## config.mk

```make
export PLATFORM = ihp-sg13g2
export DESIGN_NAME = si_dac_seq
export DESIGN_NICKNAME = d
export VERILOG_FILES = /design/src/rtl/si_dac_seq_pkg.sv /design/src/rtl/si_dac_seq.sv
export SDC_FILE = /design/constraint.sdc
export NUM_CORES = 1
export LEC_CHECK = 0
export BUFFER_PORTS_ARGS = -buffer_cell sg13g2_buf_4
export CAP_MARGIN = 15
export CORE_ASPECT_RATIO = 0.8
export CORE_UTILIZATION = 54
export DETAILED_ROUTE_END_ITERATION = 10
export PLACE_DENSITY = 0.88
export SYNTH_ARGS = -nofsm -noshare
export SYNTH_HDL_FRONTEND = slang
export SYNTH_SLANG_ARGS = --single-unit
```

## constraint.sdc

```tcl
create_clock -name clk -period 1.35 [get_ports clk]
set_input_delay 0.135 -clock clk [delete_from_list [all_inputs] [get_ports clk]]
set_output_delay 0.135 -clock clk [all_outputs]
set_load 0.02 [all_outputs]
```

## src/rtl/si_dac_seq_pkg.sv

```systemverilog
// Shared sine-wave project definitions: serial DAC sequencer states and default geometry.
package si_dac_seq_pkg;

    localparam int DATA_W_DEF = 12;
    localparam int LOAD_W_DEF = 1;
    localparam int GAP_W_DEF  = 2;

    typedef enum logic [1:0] {
        IDLE  = 2'd0,
        SHIFT = 2'd1,
        LOAD  = 2'd2,
        GAP   = 2'd3
    } state_e;

    function automatic int max3(input int a, input int b, input int c);
        int m;
        m = (a > b) ? a : b;
        return (m > c) ? m : c;
    endfunction

endpackage

```

## src/rtl/si_dac_seq.sv

```systemverilog
// Serialises one accepted sample MSB-first to a DAC, then strobes soc and idles GAP_W cycles.
// Frame takes 1+DATA_W+LOAD_W+GAP_W cycles accept-to-accept; s_ready is high only in IDLE, nothing is queued.
module si_dac_seq
    import si_dac_seq_pkg::*;
#(
    parameter int DATA_W = DATA_W_DEF,
    parameter int LOAD_W = LOAD_W_DEF,
    parameter int GAP_W  = GAP_W_DEF
) (
    input  logic              clk,
    input  logic              rst_n,
    input  logic [DATA_W-1:0] s_data,
    input  logic              s_valid,
    output logic              s_ready,
    output logic              SI,
    output logic              SI_en,
    output logic              soc,
    output logic              busy,
    output logic              done,
    output logic [15:0]       frame_cnt
);

    localparam int CNT_W = $clog2(max3(DATA_W, LOAD_W, GAP_W) + 1);
    localparam logic [CNT_W-1:0] SHIFT_LAST = CNT_W'(DATA_W - 1);
    localparam logic [CNT_W-1:0] LOAD_LAST  = CNT_W'(LOAD_W - 1);
    localparam logic [CNT_W-1:0] GAP_LAST   = CNT_W'((GAP_W > 0) ? GAP_W - 1 : 0);

    state_e            state_q, state_d;
    logic [CNT_W-1:0]  cnt_q, cnt_d;
    logic [DATA_W-1:0] sr_q, sr_d;
    logic              s_ready_q, s_ready_d;
    logic              si_q, si_d;
    logic              si_en_q, si_en_d;
    logic              soc_q, soc_d;
    logic              busy_q, busy_d;
    logic              done_q, done_d;
    logic [15:0]       frame_cnt_q, frame_cnt_d;

    always_comb begin
        state_d = state_q;
        cnt_d   = cnt_q;
        sr_d    = sr_q;
        done_d  = 1'b0;
        case (state_q)
            IDLE: begin
                if (s_valid && s_ready_q) begin
                    state_d = SHIFT;
                    cnt_d   = SHIFT_LAST;
                    sr_d    = s_data;
                end
            end
            SHIFT: begin
                // sr_q[MSB] is the bit on SI this cycle; shifting exposes the next one
                sr_d = {sr_q[DATA_W-2:0], 1'b0};
                if (cnt_q == '0) begin
                    state_d = LOAD;
                    cnt_d   = LOAD_LAST;
                end else begin
                    cnt_d = cnt_q - CNT_W'(1);
                end
            end
            LOAD: begin
                if (cnt_q == '0) begin
                    done_d = 1'b1;
                    if (GAP_W == 0) begin
                        state_d = IDLE;
                    end else begin
                        state_d = GAP;
                        cnt_d   = GAP_LAST;
                    end
                end else begin
                    cnt_d = cnt_q - CNT_W'(1);
                end
            end
            GAP: begin
                if (cnt_q == '0) begin
                    state_d = IDLE;
                end else begin
                    cnt_d = cnt_q - CNT_W'(1);
                end
            end
            default: state_d = IDLE;
        endcase

        // Outputs are decoded from the next state so they are registered alongside it
        s_ready_d   = (state_d == IDLE);
        busy_d      = (state_d != IDLE);
        si_en_d     = (state_d == SHIFT);
        si_d        = si_en_d & sr_d[DATA_W-1];
        soc_d       = (state_d == LOAD);
        frame_cnt_d = frame_cnt_q + 16'(done_d);
    end

    always_ff @(posedge clk or negedge rst_n) begin
        if (!rst_n) begin
            state_q     <= IDLE;
            cnt_q       <= '0;
            sr_q        <= '0;
            s_ready_q   <= 1'b0;
            si_q        <= 1'b0;
            si_en_q     <= 1'b0;
            soc_q       <= 1'b0;
            busy_q      <= 1'b0;
            done_q      <= 1'b0;
            frame_cnt_q <= '0;
        end else begin
            state_q     <= state_d;
            cnt_q       <= cnt_d;
            sr_q        <= sr_d;
            s_ready_q   <= s_ready_d;
            si_q        <= si_d;
            si_en_q     <= si_en_d;
            soc_q       <= soc_d;
            busy_q      <= busy_d;
            done_q      <= done_d;
            frame_cnt_q <= frame_cnt_d;
        end
    end

    assign s_ready   = s_ready_q;
    assign SI        = si_q;
    assign SI_en     = si_en_q;
    assign soc       = soc_q;
    assign busy      = busy_q;
    assign done      = done_q;
    assign frame_cnt = frame_cnt_q;

endmodule

```

==> results of run 1 <==
[worst max-delay path by stage]
stage	startpoint	to	slack (ps)
after global placement	cnt_q[0]	frame_cnt[6]	190
final	cnt_q[0]	frame_cnt[6]	130
after CTS	cnt_q[0]	frame_cnt[15]	80
after global routing	cnt_q[0]	frame_cnt[6]	50
after detailed placement	cnt_q[0]	frame_cnt[15]	90
after floorplan	cnt_q[0]	frame_cnt[6]	210
[sequential cells by signal (all words and copies together), names as in the netlist]
register,flops
SI,1
SI_en,1
busy,1
cnt_q,4
done,1
frame_cnt,16
s_ready,1
soc,1
sr_q,11
state_q,2
[logic make-up (layout without fill, tap and decap cells)]
group           Yosys count  in the layout
simple gates             68             68
flops                    39             39
buf+inv                  16             71
xor+xnor                 17             17
mux                       1              1
compound gates           34             34
[worst max-delay path, cell delays in order, from the launching register on]
cell and delay, ps:
sg13g2_dfrbpq_1 240, sg13g2_or4_2 300, sg13g2_nor3_2 230, sg13g2_and4_1 220, sg13g2_xor2_1 110
[what timing repair did]
action,4_1_cts,5_1_grt
setup buffers,0,1
hold buffers,0,0
setup endpoints to repair,0,4
[placed cells by master (no fill, tap or decap)]
master | netlist | final
sg13g2_buf_4 | 1 | 46
sg13g2_and2_1 | 3 | 3
sg13g2_nor3_1 | 5 | 5
sg13g2_nor2_1 | 4 | 4
sg13g2_nor4_1 | 2 | 2
sg13g2_nor3_2 | 1 | 1
sg13g2_nand3_1 | 5 | 5
sg13g2_nand4_1 | 3 | 3
sg13g2_and3_1 | 2 | 2
sg13g2_buf_2 | 0 | 1
sg13g2_and4_1 | 2 | 2
sg13g2_nor4_2 | 1 | 1
sg13g2_or3_1 | 1 | 1
sg13g2_a22oi_1 | 10 | 10
sg13g2_mux2_1 | 1 | 1
sg13g2_nand3b_1 | 1 | 1
sg13g2_or4_2 | 1 | 1
sg13g2_dfrbpq_1 | 39 | 39
sg13g2_a21oi_1 | 3 | 3
sg13g2_nand2_1 | 22 | 22
sg13g2_xor2_1 | 8 | 8
sg13g2_inv_1 | 6 | 7
sg13g2_nor2b_1 | 11 | 11
sg13g2_xnor2_1 | 9 | 9
sg13g2_o21ai_1 | 21 | 21
sg13g2_buf_1 | 9 | 17
sg13g2_nand2b_1 | 4 | 4
[metrics by stage]
step                util (%)  hold slack (ps)  worst slack [ps]  cell area [um^2]
floorplan                  -              232               215              3250
global route            71.5             76.8              51.0              3970
detailed placement      68.8              279              90.8              3820
CTS                     71.3             92.6              83.8              3960
global placement        68.8              270               186              3820
finish                  71.5             99.4               127              3970
[where the power goes]
| part | internal [mW] | total [mW] | switching (mW) |
|---|---|---|---|
| Sequential | 1.99 | 2.17 | 0.175 |
| Clock | 0.246 | 0.496 | 0.250 |
| Combinational | 0.366 | 0.850 | 0.483 |
| Total | 2.60 | 3.51 | 0.908 |
[synthesized netlist by cell type]
library cell,instances
sg13g2_a22oi_1,10
sg13g2_buf_4,1
sg13g2_nand3b_1,1
sg13g2_nor4_2,1
sg13g2_nand4_1,3
sg13g2_xnor2_1,9
sg13g2_nor2_1,4
sg13g2_xor2_1,8
sg13g2_nor3_2,1
sg13g2_nor2b_1,11
sg13g2_and2_1,3
sg13g2_nor4_1,2
sg13g2_nand2b_1,4
sg13g2_mux2_1,1
sg13g2_a21oi_1,3
sg13g2_inv_1,6
sg13g2_buf_1,9
sg13g2_nand3_1,5
sg13g2_and4_1,2
sg13g2_and3_1,2
sg13g2_nand2_1,22
sg13g2_o21ai_1,21
sg13g2_or3_1,1
sg13g2_nor3_1,5
sg13g2_or4_2,1
sg13g2_dfrbpq_1,39
[layer usage]
metal	routed length, um	GRT usage [%]	up-vias
Metal4	150	0	0
Metal1	-	-	743
Metal3	2400	10.5	36
Metal2	3290	18.5	671
Metal5	0	0	-
[layout make-up]
type,count,area (um^2)
clock buffers,9,131
flip-flops and latches,39,1910
inverters,6,32.7
fillers,240,1580
repair buffers,55,670
clock inverters,1,5.44
multi-input cells,120,1220
==> flow_metrics.env, run 1 <==
export IMPL_io_pin_count=37
export IMPL_vias=1450
export IMPL_clock_sink_count=39
export IMPL_synth_cell_type_count=26
export IMPL_post_synth_instance_area_mm2=0.00325
export IMPL_cts_tree="done"
export IMPL_routed_wirelength_um=5840
export IMPL_synth_xor_xnor_area_share_pct=7.60
export IMPL_worst_path_max_fanout=7
export IMPL_timing_worst_slew_pin_value_ps=324
export IMPL_outcome="finished, final reports clean"
export IMPL_die_y_um=104
export IMPL_drtIter0Drc=71
export IMPL_power_density_mw_per_mm2=884
export IMPL_final_min_clock_period_ps=1220
export IMPL_slew_limit_headroom_pct=87.1
export IMPL_fin_cells=230
export IMPL_first_pass_grt_wire_length_um=9730
export IMPL_critical_path_class="reg2reg"
export IMPL_number_of_max_fanout_violations_in_the_final_report=0
export IMPL_routed_via_count_divided_by_cell_count=6.30
export IMPL_n_antenna_cell=0
export IMPL_synth_yosys_warnings=1
export IMPL_placement_rows=17
export IMPL_tritoncts_num_buffers=9
export IMPL_post_synth_main_area_contributors="sg13g2_dfrbpq_1 59%, sg13g2_o21ai_1 5.9%, sg13g2_nand2_1 4.9%"
export IMPL_post_route_drc_count=0
export IMPL_h_tree_depth=3
export IMPL_gpl_final_weighted_congestion=0.486
export IMPL_synth_nets=190
export IMPL_clock_latency_ps=230
export IMPL_max_freq_ghz=0.818
export IMPL_die_area_mm2=0.0127
export IMPL_placed_cells=219
export IMPL_worst_ir_drop_vdd_mv=8.62
export IMPL_slew_violations=0
export IMPL_rsz0062_at_grt="false"
export IMPL_worstRegToRegCells=4
export IMPL_endpoint_of_the_worst_register_to_register_path="frame_cnt[6]"
export IMPL_post_drt_wl_per_cell_um=25.4
export IMPL_timing_critical_path_from_type="register"
export IMPL_yosysSeqAreaShare_pct=58.9
export IMPL_first_pass_iters=4
export IMPL_antenna_violations_before_repair=0
export IMPL_synth_mux_area_fraction_pct=0.559
export IMPL_synthesis_area_per_instance_um2=18.5
export IMPL_clk_pin_slew_ps=40
export IMPL_design_final_nets=246
export IMPL_dieWidth_um=122
export IMPL_synth_compound_area_share_pct=10.1
export IMPL_yosys_area_top_type_share_pct=58.9
export IMPL_final_cycle_utilization_of_the_critical_path_pct=90.6
export IMPL_post_synthesis_cells=175
export IMPL_post_route_cells_drive_above_1_share_pct=21.7
export IMPL_report_power_total_mw=3.51
export IMPL_via_count_of_the_first_global_routing_pass=1501
export IMPL_synth_comb_area_leader="simple AND/OR/NAND/NOR gates"
export IMPL_synth_simple_area_share_pct=19.5
export IMPL_grt_overflow_total=0
export IMPL_n_taps=0
export IMPL_cp_data_required_time_ps=1450
export IMPL_synth_top_area_cell="sg13g2_dfrbpq_1"
export IMPL_clock_path_buffers=2
export IMPL_critical_path_reg2reg_startpoint="cnt_q[0]"
export IMPL_clock_skew_ps=5.35
export IMPL_synth_seq_cells=39
export IMPL_initial_core_util_pct=58.5
export IMPL_worst_hold_path_type="in2async"
export IMPL_port_buffer_count=36
export IMPL_grt_start_max_net_pins=9
export IMPL_finalSetupViolCount=0
export IMPL_register_to_register_setup_slack_ps=130
export IMPL_flow_area_growth_from_synthesis_pct=22.4
export IMPL_ant_nets=0
export IMPL_finalSetupTns_ps=0
export IMPL_cts_repair_resized=0
export IMPL_critical_path_endpoint_type="register"
export IMPL_hold_viol_final=0
export IMPL_dpl_hpwl_um=4520
export IMPL_grt_usage_pct=7.02
export IMPL_power_leakage_nw=128
export IMPL_clock_tree_root_cell="sg13g2_buf_4"
export IMPL_coreArea_mm2=0.00555
export IMPL_arrival_time_worst_endpoint_ps=1320
export IMPL_timing_max_cap_violations=0
Power figures use the tool's default switching activity.
==> inputs of run 2 (changes only) <==
RECOVER_POWER = 100   (was default)
==> run 2 against run 1 <==
  * Clock power about the same
  * Global-route usage unchanged
  * Utilization fell by 3.2 points
  * Final area shrank 4.4%
  * Clock skew about the same
  * Sequential share of layout area is 2.2 points higher
  * Critical path depth is the same
  * Sequential cell count unchanged
  * Maximum frequency about the same
  * First-iteration DRC count decreased by 21%
  * Sequential power hardly changed
==> flow_metrics.env, run 2 (same netlist as run 1, synthesis figures left out) <==
export IMPL_outcome="finished, final reports clean"
export IMPL_cpLargestDelayFamily="simple AND/OR/NAND/NOR gates"
export IMPL_first_pass_grt_wire_length_um=9730
export IMPL_n_taps=0
export IMPL_fin_cells=230
export IMPL_worst_hold_slack_across_all_endpoints_ps=112
export IMPL_max_freq_ghz=0.818
export IMPL_antenna_violations_before_repair=0
export IMPL_global_route_peak_usage_layer="Metal2"
export IMPL_routed_via_count_divided_by_cell_count=6.34
export IMPL_post_route_cells_drive_above_1_share_pct=10.9
export IMPL_cpMaxStageDelayCell="sg13g2_or4_2"
export IMPL_flow_area_growth_from_synthesis_pct=16.9
export IMPL_layout_cells_most_common_list="42 x sg13g2_buf_1, 39 x sg13g2_dfrbpq_1, 22 x sg13g2_nand2_1, 22 x sg13g2_buf_4, 21 x sg13g2_o21ai_1"
export IMPL_h_tree_depth=3
export IMPL_die_area_mm2=0.0127
export IMPL_worst_path_max_fanout=7
export IMPL_placed_cells=219
export IMPL_first_pass_iters=4
export IMPL_cts_tree="done"
export IMPL_grt_overflow_total=0
export IMPL_report_power_total_mw=3.44
export IMPL_cp_buffers_inverters=0
export IMPL_finalSetupViolCount=0
export IMPL_grt_metal3_usage_pct=10.5
export IMPL_clock_skew_ps=5.67
export IMPL_timing_critical_path_from_type="register"
export IMPL_clk_pin_slew_ps=40
export IMPL_drtIter0Drc=56
export IMPL_ant_nets=0
export IMPL_finalSetupTns_ps=0
export IMPL_io_pin_count=37
export IMPL_post_drt_wl_per_cell_um=25.2
export IMPL_cp_data_required_time_ps=1450
export IMPL_power_leakage_nw=133
export IMPL_grt_start_max_net_pins=9
export IMPL_post_route_drc_count=0
export IMPL_die_y_um=104
export IMPL_metal2_usage_pct=18.5
export IMPL_worst_ir_drop_vdd_mv=8.56
export IMPL_tritoncts_num_buffers=9
export IMPL_placement_rows=17
export IMPL_postCtsHoldBufs=0
export IMPL_cp_slowest_stage_delay_ps=300
export IMPL_clock_sink_count=39
export IMPL_cts_repair_resized=0
export IMPL_final_cycle_utilization_of_the_critical_path_pct=90.5
export IMPL_finalCoreUtilization_pct=68.4
export IMPL_grt_metal4_usage_pct=0
export IMPL_initial_core_util_pct=58.5
export IMPL_power_density_mw_per_mm2=907
export IMPL_largest_reg_flops=16
export IMPL_n_antenna_cell=0
export IMPL_design_final_nets=246
export IMPL_hold_viol_final=0
export IMPL_coreArea_mm2=0.00555
export IMPL_cts_setup_buffers=0
export IMPL_dpl_hpwl_um=4520
export IMPL_gpl_final_weighted_congestion=0.486
export IMPL_critical_path_endpoint_type="register"
export IMPL_number_of_max_fanout_violations_in_the_final_report=0
export IMPL_grt_usage_pct=7.02
export IMPL_dieWidth_um=122
export IMPL_arrival_time_worst_endpoint_ps=1320
export IMPL_rsz0062_at_grt="false"
export IMPL_timing_max_cap_violations=0
export IMPL_cp_cell_sequence="or4_2 > nor3_2 > and4_1 > xor2_1"
export IMPL_routed_wirelength_um=5800
export IMPL_port_buffer_count=36
export IMPL_clock_tree_root_cell="sg13g2_buf_4"
export IMPL_slew_limit_headroom_pct=87.3
export IMPL_vias=1458
export IMPL_final_min_clock_period_ps=1220
export IMPL_worst_hold_path_type="in2reg"
export IMPL_critical_path_class="reg2reg"
export IMPL_clock_path_buffers=2
export IMPL_timing_worst_slew_pin_value_ps=318
export IMPL_slew_violations=0
export IMPL_via_count_of_the_first_global_routing_pass=1501
export IMPL_final_common_cell="sg13g2_buf_1"
export IMPL_clock_latency_ps=220
[run 2: cell types whose count changed in the layout (fill, tap and decap cells not counted)]
cell and delta:
sg13g2_buf_4 -24, sg13g2_buf_1 +25, sg13g2_buf_2 -1
[run 2: stage by stage]
step	setup WS, ps	cell area, um^2
2_1_floorplan	215	3250
3_3_place_gp	186	3820
3_5_place_dp	90.8	3820
4_1_cts	83.8	3960
5_1_grt	51.3	3800
6_report	128	3800
[run 2: power breakdown]
group          switching (mW)  internal (mW)
sequential              0.169           1.99
clock                   0.249          0.246
combinational           0.480          0.309
[run 2: metal layers]
layer | vias to the layer above | wire length, um | part of all wire [%]
Metal5 | - | 0 | 0
Metal4 | 0 | 144 | 2.5
Metal3 | 41 | 2380 | 41
Metal2 | 675 | 3270 | 56
Metal1 | 742 | - | -
[run 2: layout make-up]
cell class | count | area (um^2)
sequential | 39 | 1910
fill | 256 | 1760
multi-input combinational | 120 | 1220
timing repair buffer | 55 | 494
clock buffer | 9 | 131
inverter | 6 | 32.7
clock inverter | 1 | 5.44
[run 2: worst reg2reg max path, stage by stage (launching register included)]
cell,delay [ps]
sg13g2_dfrbpq_1,240
sg13g2_or4_2,300
sg13g2_nor3_2,220
sg13g2_and4_1,220
sg13g2_xor2_1,110
[run 2: final timing paths]
check | from | end | slack (ps) | depth (start not counted)
worst max-delay path | cnt_q[0] | frame_cnt[6] | 130 | 4
worst min-delay path | s_data[11] | SI | 110 | 3
worst max register to register | cnt_q[0] | frame_cnt[6] | 130 | 4
worst min register to register | frame_cnt[15] | frame_cnt[15] | 280 | 1
max in group asynchronous | rst_n | state_q[1] | 650 | 3
min in group asynchronous | rst_n | s_ready | 160 | 1
==> inputs of run 3 (changes only) <==
GPL_TIMING_DRIVEN = 1   (was default)
clock period = 1.2 ns   (was 1.35 ns; I/O delays follow)
==> run 3 against run 2 <==
  * Routed wire length is 2.3% higher
  * Sequential cell count stayed put
  * Critical path depth is 1 higher
  * Critical endpoint is now frame_cnt[15]
  * Largest cell class unchanged
  * Highest routed layer is now Metal5
==> flow_metrics.env, run 3 (same netlist as run 1, synthesis figures left out) <==
export IMPL_clock_path_buffers=2
export IMPL_critical_path_reg2reg_startpoint="frame_cnt[3]"
export IMPL_ant_nets=0
export IMPL_coreArea_mm2=0.00555
export IMPL_flow_area_growth_from_synthesis_pct=19.5
export IMPL_grt_overflow_total=0
export IMPL_cp_data_required_time_ps=1300
export IMPL_clock_latency_ps=220
export IMPL_port_buffer_count=36
export IMPL_timing_max_cap_violations=0
export IMPL_final_area_mm2=0.00388
export IMPL_post_route_drc_count=0
export IMPL_max_freq_ghz=0.883
export IMPL_clock_tree_root_cell="sg13g2_buf_4"
export IMPL_slew_violations=0
export IMPL_n_taps=0
export IMPL_number_of_max_fanout_violations_in_the_final_report=0
export IMPL_postLayoutSetupSlackWorst_ps=67.4
export IMPL_clkPwrFrac_pct=14.4
export IMPL_routed_via_count_divided_by_cell_count=6.25
export IMPL_clk_pin_slew_ps=40
export IMPL_rsz0062_at_grt="true"
export IMPL_largest_reg_flops=16
export IMPL_placement_rows=17
export IMPL_routed_wirelength_um=5930
export IMPL_sequentialPowerShare_pct=61.5
export IMPL_comb_power_share_pct=24.1
export IMPL_dpl_hpwl_um=4540
export IMPL_worst_path_max_fanout=7
export IMPL_detailed_place_area_mm2=0.00384
export IMPL_power_density_mw_per_mm2=1010
export IMPL_die_area_mm2=0.0127
export IMPL_switching_power_mw=1.03
export IMPL_drtIter0Drc=91
export IMPL_final_min_clock_period_ps=1130
export IMPL_first_pass_iters=4
export IMPL_post_drt_wl_per_cell_um=25.3
export IMPL_cts_tree="done"
export IMPL_worst_hold_path_type="in2reg"
export IMPL_clock_sink_count=39
export IMPL_report_power_total_mw=3.93
export IMPL_antenna_violations_before_repair=0
export IMPL_worst_ir_drop_vdd_mv=21.1
export IMPL_final_cycle_utilization_of_the_critical_path_pct=94.4
export IMPL_power_share_switching_pct=26.1
export IMPL_timing_worst_slew_pin_value_ps=351
export IMPL_die_y_um=104
export IMPL_clock_skew_ps=4.18
export IMPL_gpl_final_weighted_congestion=0.484
export IMPL_layout_cells_most_common_list="39 x sg13g2_dfrbpq_1, 39 x sg13g2_buf_1, 27 x sg13g2_buf_4"
export IMPL_arrival_time_worst_endpoint_ps=1230
export IMPL_first_pass_grt_wire_length_um=9720
export IMPL_hold_viol_final=0
export IMPL_io_pin_count=37
export IMPL_finalSetupTns_ps=0
export IMPL_vias=1463
export IMPL_design_final_nets=250
export IMPL_dp_worst_setup_slack_ps=43.1
export IMPL_min_delay_start="s_data[11]"
export IMPL_post_route_cells_drive_above_1_share_pct=14.5
export IMPL_tritoncts_num_buffers=9
export IMPL_outcome="finished, final reports clean"
export IMPL_critical_path_endpoint_type="register"
export IMPL_dieWidth_um=122
export IMPL_timing_critical_path_from_type="register"
export IMPL_slew_limit_headroom_pct=86.0
export IMPL_grt_usage_pct=7.00
export IMPL_n_antenna_cell=0
export IMPL_critical_path_class="reg2reg"
export IMPL_postCtsHoldBufs=0
export IMPL_power_leakage_nw=128
export IMPL_cellInternalPower_mw=2.91
export IMPL_h_tree_depth=3
export IMPL_via_count_of_the_first_global_routing_pass=1497
export IMPL_finalSetupViolCount=0
export IMPL_critical_path_startpoint="frame_cnt[3]"
export IMPL_initial_core_util_pct=58.5
export IMPL_grt_start_max_net_pins=9
==> run 3: changes by cell type in the layout (fill, tap and decap cells not counted), sizes merged <==
cell	delta
buf	+4
==> run 3: path summary, 6_finish.rpt <==
path | endpoint | slack (ps) | cells after the start
worst min register to register | frame_cnt[15] | 280 | 1
min in group asynchronous | sr_q[0] | 230 | 1
worst max register to register | frame_cnt[15] | 70 | 5
worst max-delay path | frame_cnt[15] | 70 | 5
max in group asynchronous | sr_q[7] | 660 | 2
worst min-delay path | SI | 90 | 3
==> run 3: per-layer routing <==
metal	routed length (um)	up-vias	GRT usage, %	share of wire [%]
Metal1	-	753	-	-
Metal2	3350	683	18.3	56
Metal3	2460	25	10.5	41
Metal4	119	2	0	2.0
Metal5	2	-	0	0.034
==> run 3: what timing repair did <==
| item | 4_1_cts | 5_1_grt |
|---|---|---|
| setup buffers | 0 | 3 |
| resized for setup | 0 | 2 |
| setup endpoints to repair | 0 | 3 |
==> run 3: worst max-delay path, cell delays in order (launching register included) <==
cell and delay, ps:
sg13g2_dfrbpq_1 250, sg13g2_and4_1 200, sg13g2_nand4_1 110, sg13g2_buf_1 160, sg13g2_nor4_1 160, sg13g2_xor2_1 140
==> run 3: power by group through the flow <==
stage / logic [mW] / registers, mW / clock network, mW
floorplan: 0.601 / 2.44 / 0
finish: 0.948 / 2.42 / 0.565
detailed placement: 0.974 / 2.44 / 0
global route: 1.07 / 2.45 / 0.622
global placement: 0.923 / 2.42 / 0
CTS: 0.981 / 2.42 / 0.573
==> run 3: metrics by stage <==
stage          instances  utilization (%)  hold slack, ps
3_5_place_dp         221             69.1             278
5_1_grt              234             69.9            75.1
3_3_place_gp         221             69.1             271
2_1_floorplan        175                -             217
4_1_cts              231             71.6            83.4
6_report             234             69.9            90.8
==> run 3: cell type report <==
| class | instances | area, um^2 |
|---|---|---|
| flip-flops and latches | 39 | 1910 |
| multi-input cells | 120 | 1240 |
| fillers | 261 | 1670 |
| clock buffers | 9 | 131 |
| repair buffers | 59 | 562 |
| inverters | 6 | 32.7 |
| clock inverters | 1 | 5.44 |
